File: config.mk
export PLATFORM = ihp-sg13g2
export DESIGN_NAME = arb_mux_n
export DESIGN_NICKNAME = d
export VERILOG_FILES = /design/src/rtl/mux_pkg.sv /design/src/rtl/arb_mux_n_rr_picker.sv /design/src/rtl/arb_mux_n.sv
export SDC_FILE = /design/constraint.sdc
export NUM_CORES = 1
export LEC_CHECK = 0
export BUFFER_PORTS_ARGS = -buffer_cell sg13g2_buf_4
export CAP_MARGIN = 20
export CORE_UTILIZATION = 44
export DETAILED_ROUTE_END_ITERATION = 10
export PLACE_DENSITY = 0.76
export SLEW_MARGIN = 20
export SYNTH_ARGS = -nofsm -noshare
export SYNTH_HDL_FRONTEND = slang
export SYNTH_SLANG_ARGS = --single-unit
File: constraint.sdc
create_clock -name in_clk -period 1.45 [get_ports in_clk]
set_input_delay 0 -clock in_clk [delete_from_list [all_inputs] [get_ports in_clk]]
set_output_delay 0 -clock in_clk [all_outputs]
set_load 0.005 [all_outputs]
File: src/rtl/mux_pkg.sv
// Shared defaults and mode encodings for the N-channel arbitrating output mux.
package mux_pkg;
  localparam int N_BIT_DEF = 32;
  localparam int N_CH_DEF  = 4;

  typedef enum logic {
    MODE_RR    = 1'b0,
    MODE_FIXED = 1'b1
  } arb_mode_e;
endpackage

File: src/rtl/arb_mux_n_rr_picker.sv
// Combinational grant picker: rotating scan from ptr, or fixed scan from index 0.
module rr_picker
  import mux_pkg::*;
#(
  parameter int n_ch  = N_CH_DEF,
  parameter int sel_w = $clog2(n_ch)
) (
  input  logic [n_ch-1:0]  req,
  input  logic [sel_w-1:0] ptr,
  input  logic             mode,
  output logic [sel_w-1:0] grant,
  output logic             any
);
  logic [sel_w-1:0] base;
  logic [sel_w-1:0] idx;
  logic             found;

  assign base = (mode == MODE_FIXED) ? '0 : ptr;
  assign any  = |req;

  // ptr is always < n_ch, so a wrap test replaces a modulo for non-power-of-2 n_ch.
  always_comb begin
    grant = '0;
    found = 1'b0;
    idx   = base;
    for (int k = 0; k < n_ch; k++) begin
      if (!found && req[idx]) begin
        grant = idx;
        found = 1'b1;
      end
      idx = (idx == sel_w'(n_ch - 1)) ? '0 : idx + 1'b1;
    end
  end
endmodule

File: src/rtl/arb_mux_n.sv
// N-channel arbitrating mux with a single registered output stage and backpressure.
module arb_mux_n
  import mux_pkg::*;
#(
  parameter  int n_bit = N_BIT_DEF,
  parameter  int n_ch  = N_CH_DEF,
  localparam int sel_w = $clog2(n_ch)
) (
  input  logic                  in_clk,
  input  logic                  in_reset,
  input  logic                  in_mode,
  input  logic [n_ch-1:0]       in_valid,
  input  logic [n_ch*n_bit-1:0] in_data,
  output logic [n_ch-1:0]       out_ch_ready,
  output logic                  out_valid,
  output logic [n_bit-1:0]      out_data,
  output logic [sel_w-1:0]      out_channel,
  input  logic                  in_dst_ready
);
  logic [n_ch-1:0][n_bit-1:0] data_arr;
  logic [sel_w-1:0]           ptr;
  logic [sel_w-1:0]           grant;
  logic                       any;
  logic                       load;
  logic                       accept;

  assign data_arr = in_data;
  assign load     = !out_valid || in_dst_ready;
  assign accept   = load && any && !in_reset;

  rr_picker #(.n_ch(n_ch), .sel_w(sel_w)) u_picker (
    .req   (in_valid),
    .ptr   (ptr),
    .mode  (in_mode),
    .grant (grant),
    .any   (any)
  );

  always_comb begin
    out_ch_ready = '0;
    if (accept) out_ch_ready[grant] = 1'b1;
  end

  // Pointer advances past the winner in both modes so a later switch to RR stays fair.
  always_ff @(posedge in_clk) begin
    if (in_reset) begin
      out_valid   <= 1'b0;
      out_data    <= '0;
      out_channel <= '0;
      ptr         <= '0;
    end else if (load) begin
      if (any) begin
        out_valid   <= 1'b1;
        out_data    <= data_arr[grant];
        out_channel <= grant;
        ptr         <= (grant == sel_w'(n_ch - 1)) ? '0 : grant + 1'b1;
      end else begin
        out_valid <= 1'b0;
      end
    end
  end
endmodule

After elaboration in Yosys (flattened, before gate mapping)

Index checks and enable logic that the tools add are counted.

Register bits: 37
Bits in latches: 0
Bits in writable memories: 0
Bits in read-only memories: 0
Input port bits: 136
Output and inout port bits: 39
Word-level logic and storage cells: 58
Memories: 0

$add $sub $neg: 4
Multipliers: 0
Div/mod/pow operators: 0
Order comparisons: 6
Eq/ne operators: 4
Shift-type cells: 0
Multiplexer cells: 26
Bitwise operators: 0
Reduce and logical (&&, ||, !) cells: 14

Operators by type and width:

| operator                                             | count |
|---|---|
| binary-select mux 32 bit (select 2 bit)              | 1 |
| two-way mux 32 bit                                   | 1 |
| two-way mux 2 bit                                    | 9 |
| < comparator 2 x 3 -> 1 bit (second input constant)  | 5 |
| two-way mux 1 bit                                    | 9 |
| adder 2 x 1 -> 2 bit (second input constant)         | 4 |
| binary-select mux 1 bit (select 2 bit)               | 4 |
| equality test 2 bit (second input constant)          | 4 |
| logical AND 1 bit                                    | 6 |
| zero test 1 bit                                      | 5 |
| two-way mux 4 bit                                    | 1 |
| OR reduction 4 bit                                   | 1 |
| demux 1 bit (select 2 bit)                           | 1 |
| >= comparator 2 x 1 -> 1 bit (second input constant) | 1 |
| AND reduction 2 bit                                  | 1 |
| logical OR 1 bit                                     | 1 |

Logic depth before layout (Yosys ltp)

Gate-level depths: netlist of the first run.

Depth after elaboration: 18
Depth in mapped cells: 12
Gate-level depth less buffers: 7

Hierarchy

Synthesis of the first run repeated with hierarchy kept, for this count alone.

Cell total of the unflattened synthesis: 259
Area total of the unflattened synthesis: 5143.7 um^2

Modules (own cells, without submodules):

| module    | instances | cells an instance | area each (um^2) | sequential area each (um^2) |
|---|---|---|---|---|
| arb_mux_n | 1         | 214               | 4648.5           | 1812.6 |
| rr_picker | 1         | 45                | 495.3            | 0.0 |

Worst setup path before layout of the first run

OpenSTA, ideal clock, no wires.

Path kind: register to register
From: reg ptr[1]
To: reg out_data[12]
Library setup time: 0.125 ns
Data arrival time: 1.303 ns
Data required time: 1.325 ns
Path slack: 0.022 ns
Stages on the path, launching flop included: 12
Buffers on the path: 4
Clock period less this slack: 1.428 ns
Path through: dfrbpq_1 -> buf_16 -> nor2b_2 -> a221oi_1 -> nand4_1 -> a22oi_1 -> buf_4 -> buf_16 -> and2_1 -> buf_8 -> nor2b_2 -> nor4_2

Longest elaborated chain between the ends: 15
Elaborated cells on any way between the ends: 33
Those cells by class: 3 x add/sub; 3 x eq/ne; 21 x mux; 6 x reduce/logical

Ends and longest elaborated chain:

| what                                                                          | RTL line                  | text |
|---|---|---|
| from (decl)                                                                   | arb_mux_n.sv:21           | `logic [sel_w-1:0] ptr;` |
| from (signal assigned)                                                        | arb_mux_n.sv:56           | `ptr <= (grant == sel_w'(n_ch - 1)) ? '0 : grant + 1'b1;` |
| two-way mux 2 bit (*)                                                         | arb_mux_n_rr_picker.sv:18 | `assign base = (mode == MODE_FIXED) ? '0 : ptr;` |
| parallel branches: the longest is 11 deep, another holds adder 2 x 1 -> 2 bit | -                         |  |
| two-way mux 2 bit (*)                                                         | arb_mux_n_rr_picker.sv:27 | `if (!found && req[idx]) begin` |
| binary-select mux 32 bit (select 2 bit) (*)                                   | arb_mux_n.sv:54           | `out_data <= data_arr[grant];` |
| two-way mux 32 bit (not written as such) (*)                                  | arb_mux_n.sv:54           |  |
| to (signal assigned)                                                          | arb_mux_n.sv:54           |  |
| to (decl)                                                                     | arb_mux_n.sv:16           | `output logic [n_bit-1:0] out_data,` |

Every way passes the cells marked *. The select of a mux whose other input is x is not followed.
A chain may end at the register's enable or synchronous reset.

Worst setup path after layout of the first run

From: reg ptr[1]
To: out out_ch_ready[2]

Longest elaborated chain between the ends: 18
Elaborated cells on any way between the ends: 37
Those cells by class: 3 x add/sub; 2 x order compare; 3 x eq/ne; 22 x mux; 7 x reduce/logical

Ends and longest elaborated chain:

| what                                                                                              | RTL line                  | text |
|---|---|---|
| two-way mux 2 bit (*)                                                                             | arb_mux_n_rr_picker.sv:18 |  |
| parallel branches: the longest is 11 deep, another holds adder 2 x 1 -> 2 bit                     | -                         |  |
| two-way mux 2 bit (*)                                                                             | arb_mux_n_rr_picker.sv:27 |  |
| < comparator 2 x 3 -> 1 bit (not written as such) or >= comparator 2 x 1 -> 1 bit (tied branches) | arb_mux_n.sv:41           | `if (accept) out_ch_ready[grant] = 1'b1;` |
| logical AND 1 bit (not written as such)                                                           | arb_mux_n.sv:41           |  |
| two-way mux 1 bit (not written as such)                                                           | arb_mux_n.sv:41           |  |
| demux 1 bit (select 2 bit) (*)                                                                    | arb_mux_n.sv:41           |  |
| two-way mux 4 bit (*)                                                                             | arb_mux_n.sv:41           |  |
| to (decl)                                                                                         | arb_mux_n.sv:14           | `output logic [n_ch-1:0] out_ch_ready,` |

Marks and branches as above.

==> results by stage, run 1 <==
Final layout:
- The most common cell after layout, fill and taps aside is sg13g2_buf_4.
- The number of filler instances in the final layout is approximately 500.
- The library cells used most frequently in the layout, excluding fill and tap cells, are 188 x sg13g2_buf_4, 46 x sg13g2_buf_1, 44 x sg13g2_and2_1.
- The final cell area excluding filler cells is 9500 µm².
- After the last flow step, the layout net total stands at 777.
- Cells with a size suffix above 1 make up 43.9% of the layout.
- The number of antenna diodes in the final layout is 0.
- Relative to the synthesized area, the layout overhead comes to 71.8%.
- Once layout is complete, the utilization of the core stands at just under 80%.

Routing:
- Routed signal wires occupy layers up through Metal4.
- The via count normalized by instance count is between 5 and 6.
- The routed length on Metal4 is 860 µm.
- The detailed router put a total of between 10000 and 15000 µm of wire on Metal2.
- For this block, the via count after detailed routing is 3702.
- The detail route stage leaves a number of antenna-violating nets equal to 0.
- Dividing the detail-routed wire length by the instance count gives ~28 µm.
- Summed over all layers, the routed wires come to 17700 µm.
- The routed design uses 6540 µm of Metal3 wire.
- The number of iterations in the first detailed-routing pass is 4.
- The initial DRC count is 277.
- For this run, design rule violations remaining after detail routing come to 0.

STA:
- The max-slew violation count is 0.
- The final period utilization is 111%.
- Setup repair after global routing could not meet its margin everywhere.
- The clock period minus final worst setup slack is 1.61 ns.
- The worst hold slack is 0.0121 ns.
- Setup violations remaining at the end of the flow were counted as 39.
- Headroom to the max-slew limit came out at around 90%.
- The clock arrives with 0.00591 ns of skew.
- For the pin with the worst max-slew slack, the measured transition is approximately 0.24 ns.
- The number of hold violations in the final report is 0.
- Summed over all failing endpoints, the final setup total negative slack is -4.85 ns.
- The max-fanout violation count is 0.
- The worst setup slack after layout is -0.158 ns.
- The maximum frequency from static timing analysis is around 0.62 GHz.

Power:
- The internal power consumption is 3.09 mW.
- The switching power is 1.09 mW.
- In this run, flip-flops and latches consume 40.4% of the power.
- The worst voltage drop across the vdd grid is 0.00741 V.
- The clock network accounts for between 10% and 20% of the total power.
- Dividing total power by cell area gives a power density of 440 nW/µm².
- The leakage power total is between 200 and 300 nW.
- In this run switching power makes up 26.0% of total power.
- The combinational group share of total power is between 40 and 50%.

Global routing:
- Entering global routing, the biggest net connects 9 pins.
- The first global-routing pass estimated roughly 26000 µm of wire.
- The leftover overflow at the end of global routing is 0.
- The total routing usage reported by global routing is between 10 and 15%.
- The via count of the first global-routing pass is 3715.
- The number of antenna violations at the first check in global routing is 0.

Die:
- The flow inserted 0 tap cells.
- In this run the vertical extent of the chip is between 100 and 150 µm.
- The number of placed I/O pins is between 150 and 200.
- The initialized floorplan defines 29 standard-cell rows.
- The die covers 21600 µm².
- The effective utilization at floorplan is 45.3%.
- The area of the core is roughly 12000 µm².
- The chip width is 147 µm.

Yosys:
- In this run, synthesis produced a sequential element count of 37.
- For this run, the leading register cell type out of synthesis is sg13g2_dfrbpq_1.
- The mean instance size in the synthesized netlist is 15.4 µm².
- The share of the Yosys chip area taken by registers is between 30% and 40%.
- The synthesized instance count is 358.
- For this run, the number of Yosys warnings is 1.
- The number of distinct library cells after synthesis is 29.
- The mapped netlist covers 5530 µm².

Clock tree:
- The number of buffers inserted during clock tree synthesis is 9.
- For this design, the sink count on the clock tree is 37.
- The maximum buffer depth of the clock tree is 2.
- Clock latency on the worst-skew pair, taken at its later pin, is 0.23 ns.
- The root cell of the clock tree is sg13g2_buf_4.
- The clock input transition at the sequential cells of the worst setup and hold paths is 0.04 ns.
- The total number of H-tree levels is 3.
- TritonCTS built the clock tree.

Critical path:
- STA classifies the critical path endpoint as a primary output.
- At the worst endpoint, the required time is roughly 1.5 ns.
- The worst setup path is launched from a flop.
- The critical path starts at ptr[1].
- Along the worst path, the maximum fanout reaches 6.
- The endpoint identified for the worst register-to-register timing path is out_data[9].
- In this run the register-to-register setup slack is -0.16 ns.
- The number of cells on the worst reg-to-reg path is 13.
- The startpoint identified for the worst register-to-register timing path is ptr[1].
- Following the worst setup path forward leads to its endpoint at out_ch_ready[2].
- The data arrival time of the critical path is around 1.6 ns.
- The critical path is of the reg -> out type.

Min path:
- In this run the worst hold path is classified as in -> reg.
- The worst hold path begins at in_dst_ready.

Place:
- The placed instances occupy a cell area of 8580 µm².
- Buffers placed on the I/O ports in this run total 174.
- Routability-driven placement finished with a final weighted congestion of 0.566.
- Detailed placement finished with a half-perimeter wire length of ~14000 µm.

Outcome:
- The flow ran to the end, but the final reports show violations.
- The checks that failed: setup timing.

Run:
- The reported max-cap violation count is 0.
## worst min-delay path by stage
stage | slack [ns] | to | cells after the start
2_1_floorplan | 0.05 | ptr[0] | 1
3_3_place_gp | 0.14 | ptr[0] | 2
3_5_place_dp | 0.14 | ptr[0] | 2
4_1_cts | 0.004 | out_data[5] | 3
5_1_grt | 0.005 | out_data[4] | 3
6_report | 0.01 | out_valid | 4
## worst max-delay path, stage by stage, from the launching register on
cell and delay [ns]:
sg13g2_dfrbpq_2 0.24, sg13g2_nor2b_2 0.05, sg13g2_a221oi_1 0.21, sg13g2_buf_1 0.12
sg13g2_and3_1 0.11, sg13g2_a221oi_1 0.08, sg13g2_buf_2 0.11, sg13g2_buf_8 0.10
sg13g2_buf_16 0.08, sg13g2_buf_16 0.07, sg13g2_nor3_2 0.09, sg13g2_buf_4 0.11
## area by class of cell
cell class	count	area [µm²]	area share, %
multi-input cells	276	3180	33.5
tie cells	37	269	2.83
inverters	4	34.5	0.363
clock inverters	3	16.3	0.172
flip-flops and latches	37	1820	19.1
clock buffers	9	131	1.38
repair buffers	276	4050	42.6
## cell families (layout without fill, tap and decap cells)
group | after synthesis | in the layout | synth area share (%)
other | 1 | 37 | 0.131
DFF | 37 | 37 | 32.8
xor gates and xnor gates | 2 | 2 | 0.525
buffers and inverters | 44 | 292 | 11.8
and+or+nand+nor | 149 | 149 | 27.5
muxes | 13 | 13 | 4.27
AOI/OAI and AO/OA | 112 | 112 | 23.0
## power by group through the flow
| stage | combinational, mW | clock, mW | sequential, mW |
|---|---|---|---|
| CTS | 1.84 | 0.487 | 1.69 |
| detailed placement | 1.59 | 0 | 1.70 |
| global placement | 1.55 | 0 | 1.69 |
| global route | 2.15 | 0.525 | 1.70 |
| finish | 2.01 | 0.477 | 1.69 |
| floorplan | 0.900 | 0 | 1.69 |
## cells in the mapped netlist (11+ instances only)
| library cell | number | share of area (%) |
|---|---|---|
| sg13g2_a21o_1 | 24 | 5.5 |
| sg13g2_a221oi_1 | 23 | 6.0 |
| sg13g2_a22oi_1 | 23 | 4.5 |
| sg13g2_and2_1 | 45 | 7.4 |
| sg13g2_buf_1 | 16 | 2.1 |
| sg13g2_dfrbpq_1 | 37 | 33 |
| sg13g2_mux2_1 | 13 | 4.3 |
| sg13g2_nand3_1 | 23 | 3.8 |
| sg13g2_nor2b_2 | 11 | 2.5 |
| sg13g2_nor3_1 | 25 | 4.1 |
| sg13g2_nor4_2 | 11 | 4.3 |
| sg13g2_o21ai_1 | 37 | 6.1 |
## metal layers
layer   up-vias  GRT usage, %
Metal5        -             0
Metal3      112          14.3
Metal1     1886             -
Metal2     1704          30.5
Metal4        0         0.491
## registers in the layout, indices dropped and copies added, names as in the netlist
signal and count:
out_data 32, out_channel 2, out_valid 1, ptr 2
## repair_timing
item,in CTS,in global routing
setup buffers,14,10
pin swaps,21,13
hold buffers,1,0
endpoints found under the hold margin,2,0
gates resized for setup,42,30
endpoints found under the setup margin,40,40
## through the flow
| stage | cells | worst slack (ns) | power, mW |
|---|---|---|---|
| after global placement | 608 | -0.110 | 3.24 |
| after floorplan | 394 | 0.0216 | 2.59 |
| after CTS | 634 | -0.0945 | 4.01 |
| after global routing | 642 | -0.256 | 4.37 |
| final | 642 | -0.158 | 4.18 |
| after detailed placement | 608 | -0.146 | 3.29 |
No activity file was read; power rests on OpenSTA's default activity.
==> run 2, diff against run 1 <==
--- a/config.mk
+++ b/config.mk
@@ -7,9 +7,11 @@
 export LEC_CHECK = 0
 export BUFFER_PORTS_ARGS = -buffer_cell sg13g2_buf_4
 export CAP_MARGIN = 20
-export CORE_UTILIZATION = 44
+export CELL_PAD_IN_SITES_DETAIL_PLACEMENT = 1
+export CELL_PAD_IN_SITES_GLOBAL_PLACEMENT = 1
+export CORE_UTILIZATION = 32
 export DETAILED_ROUTE_END_ITERATION = 10
-export PLACE_DENSITY = 0.76
+export PLACE_DENSITY = 0.74
 export SLEW_MARGIN = 20
 export SYNTH_ARGS = -nofsm -noshare
 export SYNTH_HDL_FRONTEND = slang
==> run 2 against run 1 <==
Effect of this change:
- the run still ends with setup timing unresolved
- fmax shrank 1.4%
- combinational power hardly changed
- critical path depth unchanged
- clock power up 6.3%
- final area increased by 0.82%
- register-to-register slack got worse by 0.02 ns
- total power increased by 1.1%
- core utilization decreased by 21 points
- clock skew up 0.0012 ns
- first-iteration DRC count decreased by 23%
- sequential cell count unchanged
- critical endpoint is now out_data[12]
==> results by stage, run 2 (same netlist as run 1, synthesis figures left out) <==
Critical path:
- The category of the critical setup timing path is reg -> reg (was reg -> out).
- The number of buffer and inverter stages on the critical path is 4 (was 6).
- The worst-path maximum fanout was 7 (was 6).
- The nature of the critical path startpoint is a flop (unchanged).
- The dominant cell type by count on the critical path is sg13g2_buf_8.
- Cell Chain, Critical Path: nor2b_2 -> a221oi_1 -> buf_1 -> nand4_1 -> a22oi_1 -> buf_8 -> buf_8 -> and2_2 -> buf_8 -> nor2b_2 -> nor4_2 (was nor2b_2 -> a221oi_1 -> buf_1 -> and3_1 -> a221oi_1 -> buf_2 -> buf_8 -> buf_16 -> buf_16 -> nor3_2 -> buf_4).
- The cell type of the slowest stage on the worst timing path is sg13g2_dfrbpq_2 (unchanged).
- The delay of the slowest cell on the worst path is 0.20 ns (was 0.24 ns).
- The critical path launch point is ptr[0] (was ptr[1]).
- The data arrival time of the critical path came to 1.75 ns (was 1.61 ns).
- The data required time of the worst path is 1.56 ns (was 1.45 ns).
- The kind of cell adding the most delay to the critical path is simple AND/OR/NAND/NOR gates (was buffers and inverters).
- The critical path endpoint category is a flop (was primary output).
- The reg-to-reg critical path startpoint is ptr[0] (was ptr[1]).

Place:
- The number of port buffers was 174 (unchanged).
- The pre-CTS setup slack came to -0.263 ns (was -0.146 ns).
- The routability congestion estimate came to 0.563 (was 0.566).
- The placed standard-cell area was 8540 µm² (was 8580 µm²).
- The detailed-placement wirelength estimate is 16000 µm (was 14300 µm).

Final layout:
- Commonest cells after routing, fill and taps aside: 189 x sg13g2_buf_4, 56 x sg13g2_buf_1, 44 x sg13g2_and2_1 (was 188 x sg13g2_buf_4, 46 x sg13g2_buf_1, 44 x sg13g2_and2_1).
- The most common cell after layout, fill and taps aside is sg13g2_buf_4 (unchanged).
- Largest regs: out_data: 32 flops, out_channel: 2 flops, ptr: 2 flops (unchanged).
- The count of inserted antenna diode cells is 0 (unchanged).
- The number of filler instances in the final layout is 1148 (was 504).
- The number of nets in the finished design was 791 (was 777).
- The share of the core filled with cells in the final layout is 56.9% (was 77.8%).
- The fraction of layout instances using a drive strength above 1 came to 41.9% (was 43.9%).
- The layout-stage area growth over the synthesis result was 73.2% (was 71.8%).
- The final cell area excluding filler cells is 9570 µm² (was 9500 µm²).
- The register name with the most flops is out_data (unchanged).
- The number of flip-flops in the largest register is 32 (unchanged).

STA:
- The worst clock skew on the final layout came to 0.00714 ns (was 0.00591 ns).
- The actual slew at the worst max-slew pin is 0.307 ns (was 0.239 ns).
- The worst setup slack after layout came to -0.181 ns (was -0.158 ns).
- The number of hold violations in the final report was 0 (unchanged).
- The clock period minus final worst setup slack is 1.63 ns (was 1.61 ns).
- The max-slew violation count was 0 (unchanged).
- The maximum frequency from static timing analysis is 0.613 GHz (was 0.622 GHz).
- The final period utilization came to 112% (was 111%).
- The max-fanout violation count is 0 (unchanged).
- The number of failing setup endpoints in the final timing report is 37 (was 39).
- The max-slew headroom at the worst pin is 87.7% (was 90.5%).
- The setup total negative slack is -5.39 ns (was -4.85 ns).
- Unrepaired setup endpoints after global routing: true (unchanged).

Clock tree:
- The number of clock sinks seen by CTS is 37 (unchanged).
- The CTS tree was built (unchanged).
- The number of buffers inserted during clock tree synthesis was 9 (unchanged).
- The clock insertion delay at the later pin of the skew report is 0.24 ns (was 0.23 ns).
- The total number of H-tree levels is 3 (unchanged).
- The maximum buffer depth of the clock tree is 2 (unchanged).
- The root cell of the clock tree is sg13g2_buf_4 (unchanged).
- The clock input transition at the sequential cells of the worst setup and hold paths is 0.05 ns (was 0.04 ns).

Die:
- The floorplan die area is 27700 µm² (was 21600 µm²).
- The effective utilization at floorplan was 32.8% (was 45.3%).
- The number of placed I/O pins is 175 (unchanged).
- The number of tap cells inserted is 0 (unchanged).
- The chip width is 166 µm (was 147 µm).
- The area of the core is 16800 µm² (was 12200 µm²).
- The chip height is 166 µm (was 147 µm).
- The number of core rows is 34 (was 29).

Min path:
- The startpoint of the worst hold path is in_data[3] (was in_dst_ready).
- The worst hold path class is in -> reg (unchanged).

Global routing:
- The maximum number of pins on one net before global-route repair is 9 (unchanged).
- The number of antenna violations at the first check in global routing is 0 (unchanged).
- The leftover overflow at the end of global routing is 0 (unchanged).
- The via count of the first global-routing pass is 3862 (was 3715).
- The total routing usage reported by global routing is 9.30% (was 10.8%).
- The wire length of the first global-routing pass is 28900 µm (was 26300 µm).

Routing:
- The detailed-routing wirelength on Metal2 is 11700 µm (was 10300 µm).
- The routed length on Metal3 was 7350 µm (was 6540 µm).
- The remaining routing DRC violations is 0 (unchanged).
- The routed length on Metal4 was 604 µm (was 860 µm).
- The routed via count is 3714 (was 3702).
- The final routed wirelength across all metal layers is 19600 µm (was 17700 µm).
- The average routed wire per standard cell came to 29.9 µm (was 27.5 µm).
- The number of iterations in the first detailed-routing pass is 4 (unchanged).
- The initial DRC count is 213 (was 277).
- The uppermost signal routing layer after detailed routing is Metal4 (unchanged).
- The via count normalized by instance count is 5.66 (was 5.77).
- The count of nets left with antenna violations after detail routing is 0 (unchanged).

Power:
- The leakage power total was 483 nW (was 274 nW).
- The combinational group share of total power was 47.9% (was 48.2%).
- The power per unit of standard cell area is 441 nW/µm² (was 440 nW/µm²).
- The final total power is 4.22 mW (was 4.18 mW).
- The switching power is 1.11 mW (was 1.09 mW).
- The fraction of power spent switching nets was 26.3% (was 26.0%).
- The power share of the sequential group is 40.1% (was 40.4%).
- The internal power consumption is 3.11 mW (was 3.09 mW).
- The worst voltage drop across the vdd grid is 0.00775 V (was 0.00741 V).
- The clock share of power is 12.0% (was 11.4%).

Outcome:
- Violated checks: setup timing (unchanged).
- Run status: complete, but fails checks (unchanged).

Run:
- The reported max-cap violation count came to 0 (unchanged).
## run 2: changes by cell type in the layout (fill, tap and decap cells not counted), sizes merged
cell	delta
buf	+12
dlygate4sd3	+2
## run 2: layout make-up
class | count | area, µm² | share of cell area [%]
Clock buffer | 9 | 131 | 1.36
Timing Repair Buffer | 290 | 4210 | 44.0
Clock inverter | 3 | 16.3 | 0.171
Inverter | 4 | 27.2 | 0.284
Multi-Input combinational cell | 276 | 3100 | 32.4
Sequential cell | 37 | 1820 | 19.0
Tie cell | 37 | 269 | 2.80
## run 2: per-stage QoR
stage	hold slack, ns	cells
after CTS	0.0236	635
after global placement	0.144	607
after floorplan	0.0527	394
after global routing	0.0188	656
after detailed placement	0.149	607
final	0.0437	656
## run 2: power by group through the flow
stage | sequential [mW] | combinational (mW) | clock, mW
floorplan | 1.69 | 0.900 | 0
global route | 1.71 | 2.18 | 0.566
detailed placement | 1.71 | 1.57 | 0
finish | 1.69 | 2.02 | 0.507
CTS | 1.69 | 1.72 | 0.527
global placement | 1.70 | 1.53 | 0
## run 2: path summary, 6_finish.rpt
| path | end | slack (ns) | cells after the start |
|---|---|---|---|
| worst max-delay path | out_data[12] | -0.18 | 11 |
| worst min-delay path | out_data[3] | 0.04 | 3 |
| worst max register to register | out_data[12] | -0.18 | 11 |
| worst min register to register | out_data[7] | 0.29 | 2 |
## run 2: routing by layer
layer,track usage (%),up-vias
Metal1,-,1913
Metal2,26.3,1722
Metal3,12.6,79
Metal4,0,0
Metal5,0,-
## run 2: timing repair
| item | 4_1_cts | 5_1_grt |
|---|---|---|
| hold buffers | 2 | 1 |
| hold endpoints to repair | 2 | 1 |
| gates resized for setup | 31 | 45 |
| cloned | 0 | 0 |
| endpoints found under the setup margin | 39 | 40 |
| setup buffers | 14 | 23 |
| pin swaps | 28 | 33 |
## run 2: tightest hold or removal path: cells and delay by family
kind | cells | cell delay [ns]
AND/OR/NAND/NOR | 2 | 0.20
buffers and inverters | 1 | 0.06
